### src/rtl/axi_rd_fetch_master_if.sv
// AR/R read bus between the fetch master and the weight memory model.
// Master drives the burst request, slave returns one data beat per cycle.
interface axi_rd_fetch_master_if #(
  parameter int AW = 32,
  parameter int DW = 32
);
  logic [AW-1:0] araddr;
  logic          arvalid;
  logic [3:0]    arburst;
  logic          arready;
  logic [DW-1:0] rdata;
  logic          rvalid;

  modport master (
    output araddr, arvalid, arburst,
    input  arready, rdata, rvalid
  );

  modport slave (
    input  araddr, arvalid, arburst,
    output arready, rdata, rvalid
  );
endinterface

### src/rtl/axi_rd_fetch_master.sv
// Weight fetch read initiator: splits one request into power-of-two
// bursts on the AR/R bus and streams beats into the weight buffer.
module axi_rd_fetch_master #(
  parameter int DW             = 32,
  parameter int AW             = 32,
  parameter int CNT_W          = 16,
  parameter int MAX_BURST_LOG2 = 3
) (
  input  logic                   clk,
  input  logic                   rst,
  input  logic                   req_valid,
  output logic                   req_ready,
  input  logic [AW-1:0]          req_addr,
  input  logic [CNT_W-1:0]       req_len,
  output logic                   busy,
  output logic                   done,
  output logic                   protocol_err,
  axi_rd_fetch_master_if.master  bus,
  output logic                   wb_wr_en,
  output logic [CNT_W-1:0]       wb_wr_addr,
  output logic [DW-1:0]          wb_wr_data
);

  typedef enum logic [1:0] {
    IDLE,
    ADDR,
    DATA,
    FIN
  } state_t;

  state_t           state;
  state_t           state_nx;
  logic [AW-1:0]    cur_addr;
  logic [CNT_W-1:0] remain;
  logic [CNT_W-1:0] wr_idx;
  logic [CNT_W-1:0] beat_cnt;
  logic [3:0]       burst_log2;
  logic [3:0]       burst_q;
  logic             accept;
  logic             ar_fire;
  logic             beat_ok;
  logic             burst_end;

  assign accept    = (state == IDLE) && req_valid;
  assign ar_fire   = (state == ADDR) && bus.arready;
  assign beat_ok   = (state == DATA) && (beat_cnt != '0)
                   && bus.rvalid;
  assign burst_end = (state == DATA) && (beat_cnt == '0);

  assign bus.araddr  = cur_addr;
  assign bus.arburst = burst_log2;

  // Largest power-of-two burst not exceeding the remaining words
  always_comb begin
    burst_log2 = '0;
    for (int k = 0; k <= MAX_BURST_LOG2; k++) begin
      if (32'(remain) >= (32'd1 << k)) begin
        burst_log2 = 4'(k);
      end
    end
  end

  // State register
  always_ff @(posedge clk or posedge rst) begin
    if (rst) begin
      state <= IDLE;
    end else begin
      state <= state_nx;
    end
  end

  // Next state and handshake/status outputs
  always_comb begin
    state_nx    = state;
    req_ready   = 1'b0;
    busy        = 1'b0;
    done        = 1'b0;
    bus.arvalid = 1'b0;
    unique case (state)
      IDLE: begin
        req_ready = 1'b1;
        if (req_valid) begin
          state_nx = (req_len == '0) ? FIN : ADDR;
        end
      end
      ADDR: begin
        busy        = 1'b1;
        bus.arvalid = 1'b1;
        if (bus.arready) begin
          state_nx = DATA;
        end
      end
      DATA: begin
        busy = 1'b1;
        if (beat_cnt == '0) begin
          state_nx = (remain == '0) ? FIN : ADDR;
        end
      end
      FIN: begin
        done     = 1'b1;
        state_nx = IDLE;
      end
      default: state_nx = IDLE;
    endcase
  end

  // Address/count bookkeeping and registered buffer write port
  always_ff @(posedge clk or posedge rst) begin
    if (rst) begin
      cur_addr     <= '0;
      remain       <= '0;
      wr_idx       <= '0;
      beat_cnt     <= '0;
      burst_q      <= '0;
      wb_wr_en     <= 1'b0;
      wb_wr_addr   <= '0;
      wb_wr_data   <= '0;
      protocol_err <= 1'b0;
    end else begin
      wb_wr_en     <= beat_ok;
      protocol_err <= bus.rvalid && !beat_ok;
      if (accept) begin
        cur_addr <= req_addr;
        remain   <= req_len;
        wr_idx   <= '0;
      end
      if (ar_fire) begin
        beat_cnt <= CNT_W'(1) << burst_log2;
        burst_q  <= burst_log2;
      end
      if (beat_ok) begin
        wb_wr_data <= bus.rdata;
        wb_wr_addr <= wr_idx;
        wr_idx     <= wr_idx + 1'b1;
        remain     <= remain - 1'b1;
        beat_cnt   <= beat_cnt - 1'b1;
      end
      if (burst_end) begin
        cur_addr <= cur_addr + (AW'(1) << burst_q);
      end
    end
  end

endmodule

### src/flat_wrapper.sv
// flat-port wrapper written by rule: the top's interface ports become plain ports
module axi_rd_fetch_master_flat 
#(
  parameter int DW             = 32,
  parameter int AW             = 32,
  parameter int CNT_W          = 16,
  parameter int MAX_BURST_LOG2 = 3
)
  (clk, rst, req_valid, req_ready, req_addr, req_len, busy, done, protocol_err, wb_wr_en, wb_wr_addr, wb_wr_data, bus_araddr, bus_arvalid, bus_arburst, bus_arready, bus_rdata, bus_rvalid);
  axi_rd_fetch_master_if #(.AW(AW), .DW(DW)) bus_i ();
  input  logic clk;
  input  logic rst;
  input  logic req_valid;
  output logic req_ready;
  input  logic [AW-1:0] req_addr;
  input  logic [CNT_W-1:0] req_len;
  output logic busy;
  output logic done;
  output logic protocol_err;
  output logic wb_wr_en;
  output logic [CNT_W-1:0] wb_wr_addr;
  output logic [DW-1:0] wb_wr_data;
  output wire logic [$bits(bus_i.araddr)-1:0] bus_araddr;
  output wire logic [$bits(bus_i.arvalid)-1:0] bus_arvalid;
  output wire logic [$bits(bus_i.arburst)-1:0] bus_arburst;
  input wire logic [$bits(bus_i.arready)-1:0] bus_arready;
  input wire logic [$bits(bus_i.rdata)-1:0] bus_rdata;
  input wire logic [$bits(bus_i.rvalid)-1:0] bus_rvalid;
  assign bus_araddr = bus_i.araddr;
  assign bus_arvalid = bus_i.arvalid;
  assign bus_arburst = bus_i.arburst;
  assign bus_i.arready = bus_arready;
  assign bus_i.rdata = bus_rdata;
  assign bus_i.rvalid = bus_rvalid;
  axi_rd_fetch_master #(.DW(DW), .AW(AW), .CNT_W(CNT_W), .MAX_BURST_LOG2(MAX_BURST_LOG2)) u_core (.clk(clk), .rst(rst), .req_valid(req_valid), .req_ready(req_ready), .req_addr(req_addr), .req_len(req_len), .busy(busy), .done(done), .protocol_err(protocol_err), .bus(bus_i), .wb_wr_en(wb_wr_en), .wb_wr_addr(wb_wr_addr), .wb_wr_data(wb_wr_data));
endmodule
### config.mk
export PLATFORM = asap7
export DESIGN_NAME = axi_rd_fetch_master_flat
export DESIGN_NICKNAME = d
export VERILOG_FILES = /design/src/rtl/axi_rd_fetch_master_if.sv /design/src/rtl/axi_rd_fetch_master.sv /design/src/flat_wrapper.sv
export SDC_FILE = /design/constraint.sdc
export NUM_CORES = 1
export LEC_CHECK = 0
export ABC_AREA = 1
export BUFFER_PORTS_ARGS = -buffer_cell BUFx2_ASAP7_75t_R
export CORE_UTILIZATION = 43
export CORNER = BC
export DETAILED_ROUTE_END_ITERATION = 7
export HOLD_SLACK_MARGIN = 5.0
export PLACE_DENSITY = 0.66
export RECOVER_POWER = 100
export SLEW_MARGIN = 25
export SYNTH_ARGS = -nofsm -noshare
export SYNTH_HDL_FRONTEND = slang
export SYNTH_SLANG_ARGS = --single-unit
### constraint.sdc
# times in ps, capacitances in fF
create_clock -name clk -period 305 [get_ports clk]
set_clock_uncertainty 5 [all_clocks]
set_input_delay 0 -clock clk [delete_from_list [all_inputs] [get_ports clk]]
set_output_delay 0 -clock clk [all_outputs]
set_load 0.5 [all_outputs]
==> impl_metrics.env, run 1 <==
export IMPL_grt_pass1_vias=9845
export IMPL_cts_sinks=134
export IMPL_gp_congestion=0.556
export IMPL_drc=0
export IMPL_htree_levels=4
export IMPL_outcome="finished clean"
export IMPL_synth_ff_type="DFFASRHQNx1"
export IMPL_rr_endpoint="u_core.wb_wr_data[17]"
export IMPL_cts_root_buf="BUFx4"
export IMPL_cts_buffer_depth=2
export IMPL_r2r_start="u_core.beat_cnt[5]"
export IMPL_area_growth_pct=47.6
export IMPL_core_area_um2=281
export IMPL_dr_pass1_iters=4
export IMPL_yosys_warnings=1
export IMPL_tightest_slew_ps=195
export IMPL_wire_per_inst_um=1.78
export IMPL_path_clk_slew_ps=14
export IMPL_die_area_um2=356
export IMPL_die_h_um=18.9
export IMPL_gr_total_overflow=0
export IMPL_post_route_period_util_pct=97.4
export IMPL_cts_tree="done"
export IMPL_path_max_fanout=31
export IMPL_clock_fmax_mhz=3370
export IMPL_rows=62
export IMPL_numPortBuffers=172
export IMPL_dr_total_vias=11100
export IMPL_ant_nets=0
export IMPL_crit_required_ps=347
export IMPL_cts_buffers=17
export IMPL_hold_viol=0
export IMPL_hold_class="in -> reg"
export IMPL_die_w_um=18.9
export IMPL_p_leak_nw=93.0
export IMPL_yosysMostFrequentCell="INVx1"
export IMPL_net_switching_power_mw=1.69
export IMPL_yosysTopAreaCell="DFFASRHQNx1"
export IMPL_end_kind="flop"
export IMPL_synth_area_per_cell_um2=0.134
export IMPL_period_needed_ps=297
export IMPL_syn_inst=916
export IMPL_p_seq_share_pct=29.2
export IMPL_drt_vias_per_instance=6.23
export IMPL_crit_type="reg -> reg"
export IMPL_sw_frac_of_total_pct=41.4
export IMPL_clkLatencyLatePin_ps=64
export IMPL_reg2regPathDepth=10
export IMPL_final_util_pct=64.3
export IMPL_synth_seq_cells=134
export IMPL_place_inst=1315
export IMPL_synth_commonest_cells="INVx1 (146), DFFASRHQNx1 (134), NAND2x1 (88)"
export IMPL_slew_violations=0
export IMPL_fin_hold_ws_ps=5.78
export IMPL_start_kind="flop"
export IMPL_p_int_mw=2.40
export IMPL_syn_area_um2=122
export IMPL_fin_cells=1784
export IMPL_synth_seq_area_share_pct=41.5
export IMPL_drtIter0Drc=217
export IMPL_dp_hpwl_um=1980
export IMPL_grt_first_pass_wirelength_um=4660
export IMPL_synth_area_leaders="DFFASRHQNx1 (41%), NAND2x1 (6.3%), AOI21x1 (6.2%), OAI21x1 (5.8%), NOR2x1 (5.7%)"
export IMPL_antenna_cells=0
export IMPL_initial_utilization_pct=43.5
export IMPL_synth_top_cell_area_share_pct=41.5
export IMPL_p_comb_share_pct=53.4
export IMPL_ctsResizeCount=0
export IMPL_p_clk_share_pct=17.4
export IMPL_synth_cell_types=35
export IMPL_cp_startpoint="u_core.beat_cnt[5]"
export IMPL_drive_above_1_share_pct=44.2
export IMPL_nNetsFinal=1732
export IMPL_drt_wl_total_um=3180
export IMPL_tns_ps=0
export IMPL_grt_max_degree=68
export IMPL_maxCapViolations=0
export IMPL_worstPathArrival_ps=339
export IMPL_setup_viol=0
export IMPL_vdd_drop_max_uv=7020
export IMPL_relSlewSlack_pct=38.9
export IMPL_grt_usage_pct=9.97
export IMPL_crit_end="u_core.wb_wr_data[17]"
export IMPL_ys_async_sr_fraction_pct=100
export IMPL_reg2reg_setup_slack_ps=8
export IMPL_power_density_mw_per_mm2=22600
export IMPL_ios=175
==> cells in the final DEF (no fill, tap or decap), types with 4 or more instances in the layout <==
| cell type | instances |
|---|---|
| BUFx2 | 615 |
| INVx1 | 147 |
| DFFASRHQNx1 | 134 |
| TIEHIx1 | 134 |
| NAND2x1 | 89 |
| NOR2x1 | 80 |
| AO21x1 | 73 |
| AND3x1 | 69 |
| AOI21x1 | 65 |
| OAI21x1 | 61 |
| XOR2x2 | 29 |
| OAI22x1 | 22 |
| AND2x2 | 18 |
| BUFx10 | 16 |
| OA21x2 | 10 |
| NAND3x1 | 10 |
| AND4x1 | 9 |
| AO22x1 | 9 |
| OR4x1 | 8 |
| OR2x2 | 7 |
| INVx5 | 7 |
| BUFx3 | 6 |
| CKINVDCx6p67 | 5 |
| INVx2 | 4 |
| NOR3x1 | 4 |
| AOI22x1 | 4 |
| XNOR2x2 | 4 |
==> area by class of cell <==
class,instances,area (um^2)
clock buffer,17,3.37
clock inverter,15,3.43
fill,1378,101
inverter,151,6.66
multi-input combinational,583,61.0
sequential,134,50.8
tap,124,3.62
tie,136,5.95
timing repair buffer,624,45.8
==> cell families (layout without fill, tap and decap cells) <==
| family | after synthesis | after routing | synth area share (%) |
|---|---|---|---|
| AND/OR/NAND/NOR | 301 | 301 | 22.9 |
| XOR/XNOR | 33 | 33 | 4.32 |
| other | 2 | 136 | 0.0715 |
| flip-flops | 134 | 134 | 41.5 |
| AO/OA/AOI/OAI | 249 | 249 | 22.7 |
| buffers and inverters | 197 | 807 | 8.54 |
==> timing repair <==
| action | in CTS | in global routing |
|---|---|---|
| setup buffers | 0 | 0 |
| hold buffers | 271 | 166 |
| hold endpoints to repair | 226 | 89 |
| setup endpoints to repair | 0 | 0 |
==> power groups by stage <==
stage	clock (mW)	sequential, mW	combinational, mW
after floorplan	0	1.15	1.43
after global placement	0	1.20	1.71
after detailed placement	0	1.20	1.72
after CTS	0.718	1.19	2.05
after global routing	0.736	1.21	2.28
final	0.710	1.19	2.18
==> per-stage QoR <==
step | area [um^2] | setup WS [ps] | total power [mW]
floorplan | 128 | 50.2 | 2.58
global placement | 142 | 33.2 | 2.91
detailed placement | 142 | 30.2 | 2.93
CTS | 169 | 14.4 | 3.96
global route | 181 | -0.649 | 4.23
finish | 181 | 7.94 | 4.09
==> registers in the layout, summed over array words and instances, names as in the netlist <==
register and flops:
u_core.burst_q 2, u_core.protocol_err 1, u_core.bus.araddr 32, u_core.wb_wr_data 32, u_core.wr_idx 16, u_core.state 2, u_core.remain 16, u_core.wb_wr_en 1
u_core.beat_cnt 16, u_core.wb_wr_addr 16
==> how the worst min path moves through the flow <==
stage / startpoint / end / cells past startpoint
floorplan: bus_arready / u_core.state[0] / 1
global placement: bus_arready / u_core.state[0] / 2
detailed placement: bus_arready / u_core.state[0] / 2
CTS: bus_rdata[23] / u_core.wb_wr_data[23] / 3
global route: req_len[5] / u_core.remain[5] / 8
finish: req_len[5] / u_core.remain[5] / 8
==> metal layers <==
metal	track usage, %	wire length, um
M2	22.3	1130
M3	21.1	1660
M4	1.85	246
M5	3.31	144
M6	0	0
M7	0	0
==> critical path: stages, from the launching register on <==
cell and delay (ps):
DFFASRHQNx1 56, NAND2x1 20, NOR3x1 16, NAND3x1 19, NOR3x1 19, AOI21x1 17
BUFx2 42, AND3x1 30, BUFx2 14, AO21x1 13, BUFx2 15
(Power assumes the default switching activity.)
==> run 2: changes to the inputs <==
--- a/config.mk
+++ b/config.mk
@@ -6,12 +6,13 @@
 export NUM_CORES = 1
 export LEC_CHECK = 0
 export ABC_AREA = 1
+export ABC_CLOCK_PERIOD_IN_PS = 250
 export BUFFER_PORTS_ARGS = -buffer_cell BUFx2_ASAP7_75t_R
 export CORE_UTILIZATION = 43
 export CORNER = BC
 export DETAILED_ROUTE_END_ITERATION = 7
 export HOLD_SLACK_MARGIN = 5.0
-export PLACE_DENSITY = 0.66
+export PLACE_DENSITY = 0.68
 export RECOVER_POWER = 100
 export SLEW_MARGIN = 25
 export SYNTH_ARGS = -nofsm -noshare
==> constraint.sdc (replaced) <==
# times in ps, capacitances in fF
create_clock -name clk -period 250 [get_ports clk]
set_clock_uncertainty 5 [all_clocks]
set_input_delay 0 -clock clk [delete_from_list [all_inputs] [get_ports clk]]
set_output_delay 0 -clock clk [all_outputs]
set_load 0.5 [all_outputs]
==> impl_metrics.env, run 2 (synthesis results as in run 1) <==
export IMPL_outcome="finished clean"
export IMPL_tightest_slew_ps=138
export IMPL_drive_above_1_share_pct=46.6
export IMPL_maxCapViolations=0
export IMPL_sw_frac_of_total_pct=41.1
export IMPL_vdd_drop_max_uv=10800
export IMPL_p_seq_share_pct=28.7
export IMPL_die_h_um=18.9
export IMPL_p_int_mw=2.85
export IMPL_place_ws_ps=0.413
export IMPL_final_util_pct=66.0
export IMPL_grt_pass1_vias=10200
export IMPL_nNetsFinal=1796
export IMPL_path_cells="INVx2 -> NOR3x1 -> NAND3x1 -> NOR3x1 -> BUFx3 -> NAND3x1 -> BUFx6f -> BUFx6f -> NOR2x1 -> AOI22x1 -> NAND2x1"
export IMPL_drt_vias_per_instance=6.31
export IMPL_grt_max_degree=45
export IMPL_period_needed_ps=245
export IMPL_clock_fmax_mhz=4090
export IMPL_numPortBuffers=172
export IMPL_antenna_cells=0
export IMPL_placed_area_um2=147
export IMPL_drtIter0Drc=211
export IMPL_area_growth_pct=51.6
export IMPL_drt_wl_total_um=3480
export IMPL_worstPathArrival_ps=297
export IMPL_path_max_fanout=9
export IMPL_die_w_um=18.9
export IMPL_ios=175
export IMPL_cts_root_buf="BUFx4"
export IMPL_grt_first_pass_wirelength_um=4890
export IMPL_relSlewSlack_pct=57.0
export IMPL_wire_per_inst_um=1.88
export IMPL_cpMaxStageDelayCell="DFFASRHQNx1"
export IMPL_reg2reg_setup_slack_ps=5
export IMPL_rows=62
export IMPL_slew_violations=0
export IMPL_crit_type="reg -> reg"
export IMPL_final_area_um2=186
export IMPL_power_density_mw_per_mm2=26000
export IMPL_p_leak_nw=99.1
export IMPL_dp_hpwl_um=2080
export IMPL_cts_sinks=134
export IMPL_setup_viol=0
export IMPL_gp_congestion=0.550
export IMPL_drc=0
export IMPL_p_clk_share_pct=17.4
export IMPL_dr_total_vias=11700
export IMPL_start_kind="flop"
export IMPL_ant_nets=0
export IMPL_cp_num_buf_inv=4
export IMPL_hold_class="in -> reg"
export IMPL_hold_viol=0
export IMPL_clkLatencyLatePin_ps=64
export IMPL_final_cell_mix="BUFx2 (624), INVx1 (143), DFFASRHQNx1 (134), TIEHIx1 (134), NAND2x1 (88)"
export IMPL_die_area_um2=356
export IMPL_gr_total_overflow=0
export IMPL_path_clk_slew_ps=13
export IMPL_end_kind="flop"
export IMPL_final_setup_worst_slack_ps=5.40
export IMPL_crit_family="simple AND/OR/NAND/NOR gates"
export IMPL_initial_utilization_pct=43.5
export IMPL_cts_buffers=17
export IMPL_cts_buffer_depth=2
export IMPL_post_route_period_util_pct=97.8
export IMPL_grt_usage_pct=10.5
export IMPL_core_area_um2=281
export IMPL_fin_hold_ws_ps=5.39
export IMPL_htree_levels=4
export IMPL_crit_path_max_incr_delay_ps=48
export IMPL_p_comb_share_pct=53.9
export IMPL_cts_tree="done"
export IMPL_net_switching_power_mw=1.99
export IMPL_rsz0062_at_grt="yes"
export IMPL_crit_required_ps=302
export IMPL_dr_pass1_iters=6
export IMPL_final_common_cell="BUFx2"
run 2: cell count changes in the layout (fill, tap and decap cells not counted), moves of 3 or more:
| cell | change |
|---|---|
| BUFx2 | +9 |
| INVx1 | -4 |
| INVx5 | -4 |
| CKINVDCx6p67 | -5 |
| INVx2 | +4 |
| INVx4 | +4 |
| BUFx3 | +43 |
| INVx3 | +3 |
| BUFx6f | +9 |
run 2: what timing repair did:
action | 4_1_cts | 5_1_grt
endpoints found under the hold margin | 268 | 70
endpoints found under the setup margin | 20 | 60
pin swaps | 0 | 5
gates resized for setup | 2 | 9
hold buffers | 282 | 159
setup buffers | 1 | 9
cloned | 0 | 2
run 2: per-layer routing:
metal / wire length (um) / vias to the layer above / GRT usage (%)
M1: - / 4430 / -
M2: 1140 / 6190 / 22.9
M3: 1830 / 853 / 22.3
M4: 328 / 192 / 2.57
M5: 179 / 0 / 3.28
M6: 0 / 0 / 0
M7: 0 / - / 0
run 2: power groups by stage:
| stage | clock network, mW | logic [mW] | registers (mW) |
|---|---|---|---|
| 3_3_place_gp | 0 | 2.31 | 1.39 |
| 6_report | 0.842 | 2.60 | 1.39 |
| 2_1_floorplan | 0 | 1.74 | 1.40 |
| 3_5_place_dp | 0 | 2.32 | 1.40 |
| 5_1_grt | 0.873 | 2.72 | 1.40 |
| 4_1_cts | 0.849 | 2.48 | 1.38 |
run 2: stage by stage:
step	TNS [ps]	instances	total power, mW
global route	-7.80	1848	4.99
finish	0	1848	4.83
global placement	0	1363	3.70
floorplan	0	1050	3.14
detailed placement	0	1363	3.72
CTS	0	1678	4.71
run 2: worst min-delay path, cell delays in order:
cell and delay [ps]:
BUFx2 11, BUFx2 12, BUFx2 12, BUFx2 12, BUFx2 12, BUFx2 14
AOI21x1 9, OAI21x1 7
run 2: final cells by class:
class / count / area, um^2
Tap cell: 124 / 3.62
Tie cell: 136 / 5.95
Multi-Input combinational cell: 583 / 61.1
Clock inverter: 12 / 1.52
Inverter: 151 / 6.72
Clock buffer: 20 / 3.95
Fill cell: 1347 / 95.5
Timing Repair Buffer: 688 / 52.0
Sequential cell: 134 / 50.8
run 2: path summary, 6_finish.rpt:
kind                                               to          startpoint  depth (start not counted)
max in group asynchronous            u_core.remain[0]                 rst                          8
worst min-delay path                 u_core.remain[2]          req_len[2]                          8
worst max-delay path            u_core.bus.araddr[15]  u_core.beat_cnt[4]                         11
worst max register to register  u_core.bus.araddr[15]  u_core.beat_cnt[4]                         11
min in group asynchronous       u_core.wb_wr_data[19]                 rst                          8
worst min register to register     u_core.beat_cnt[7]  u_core.beat_cnt[7]                          1
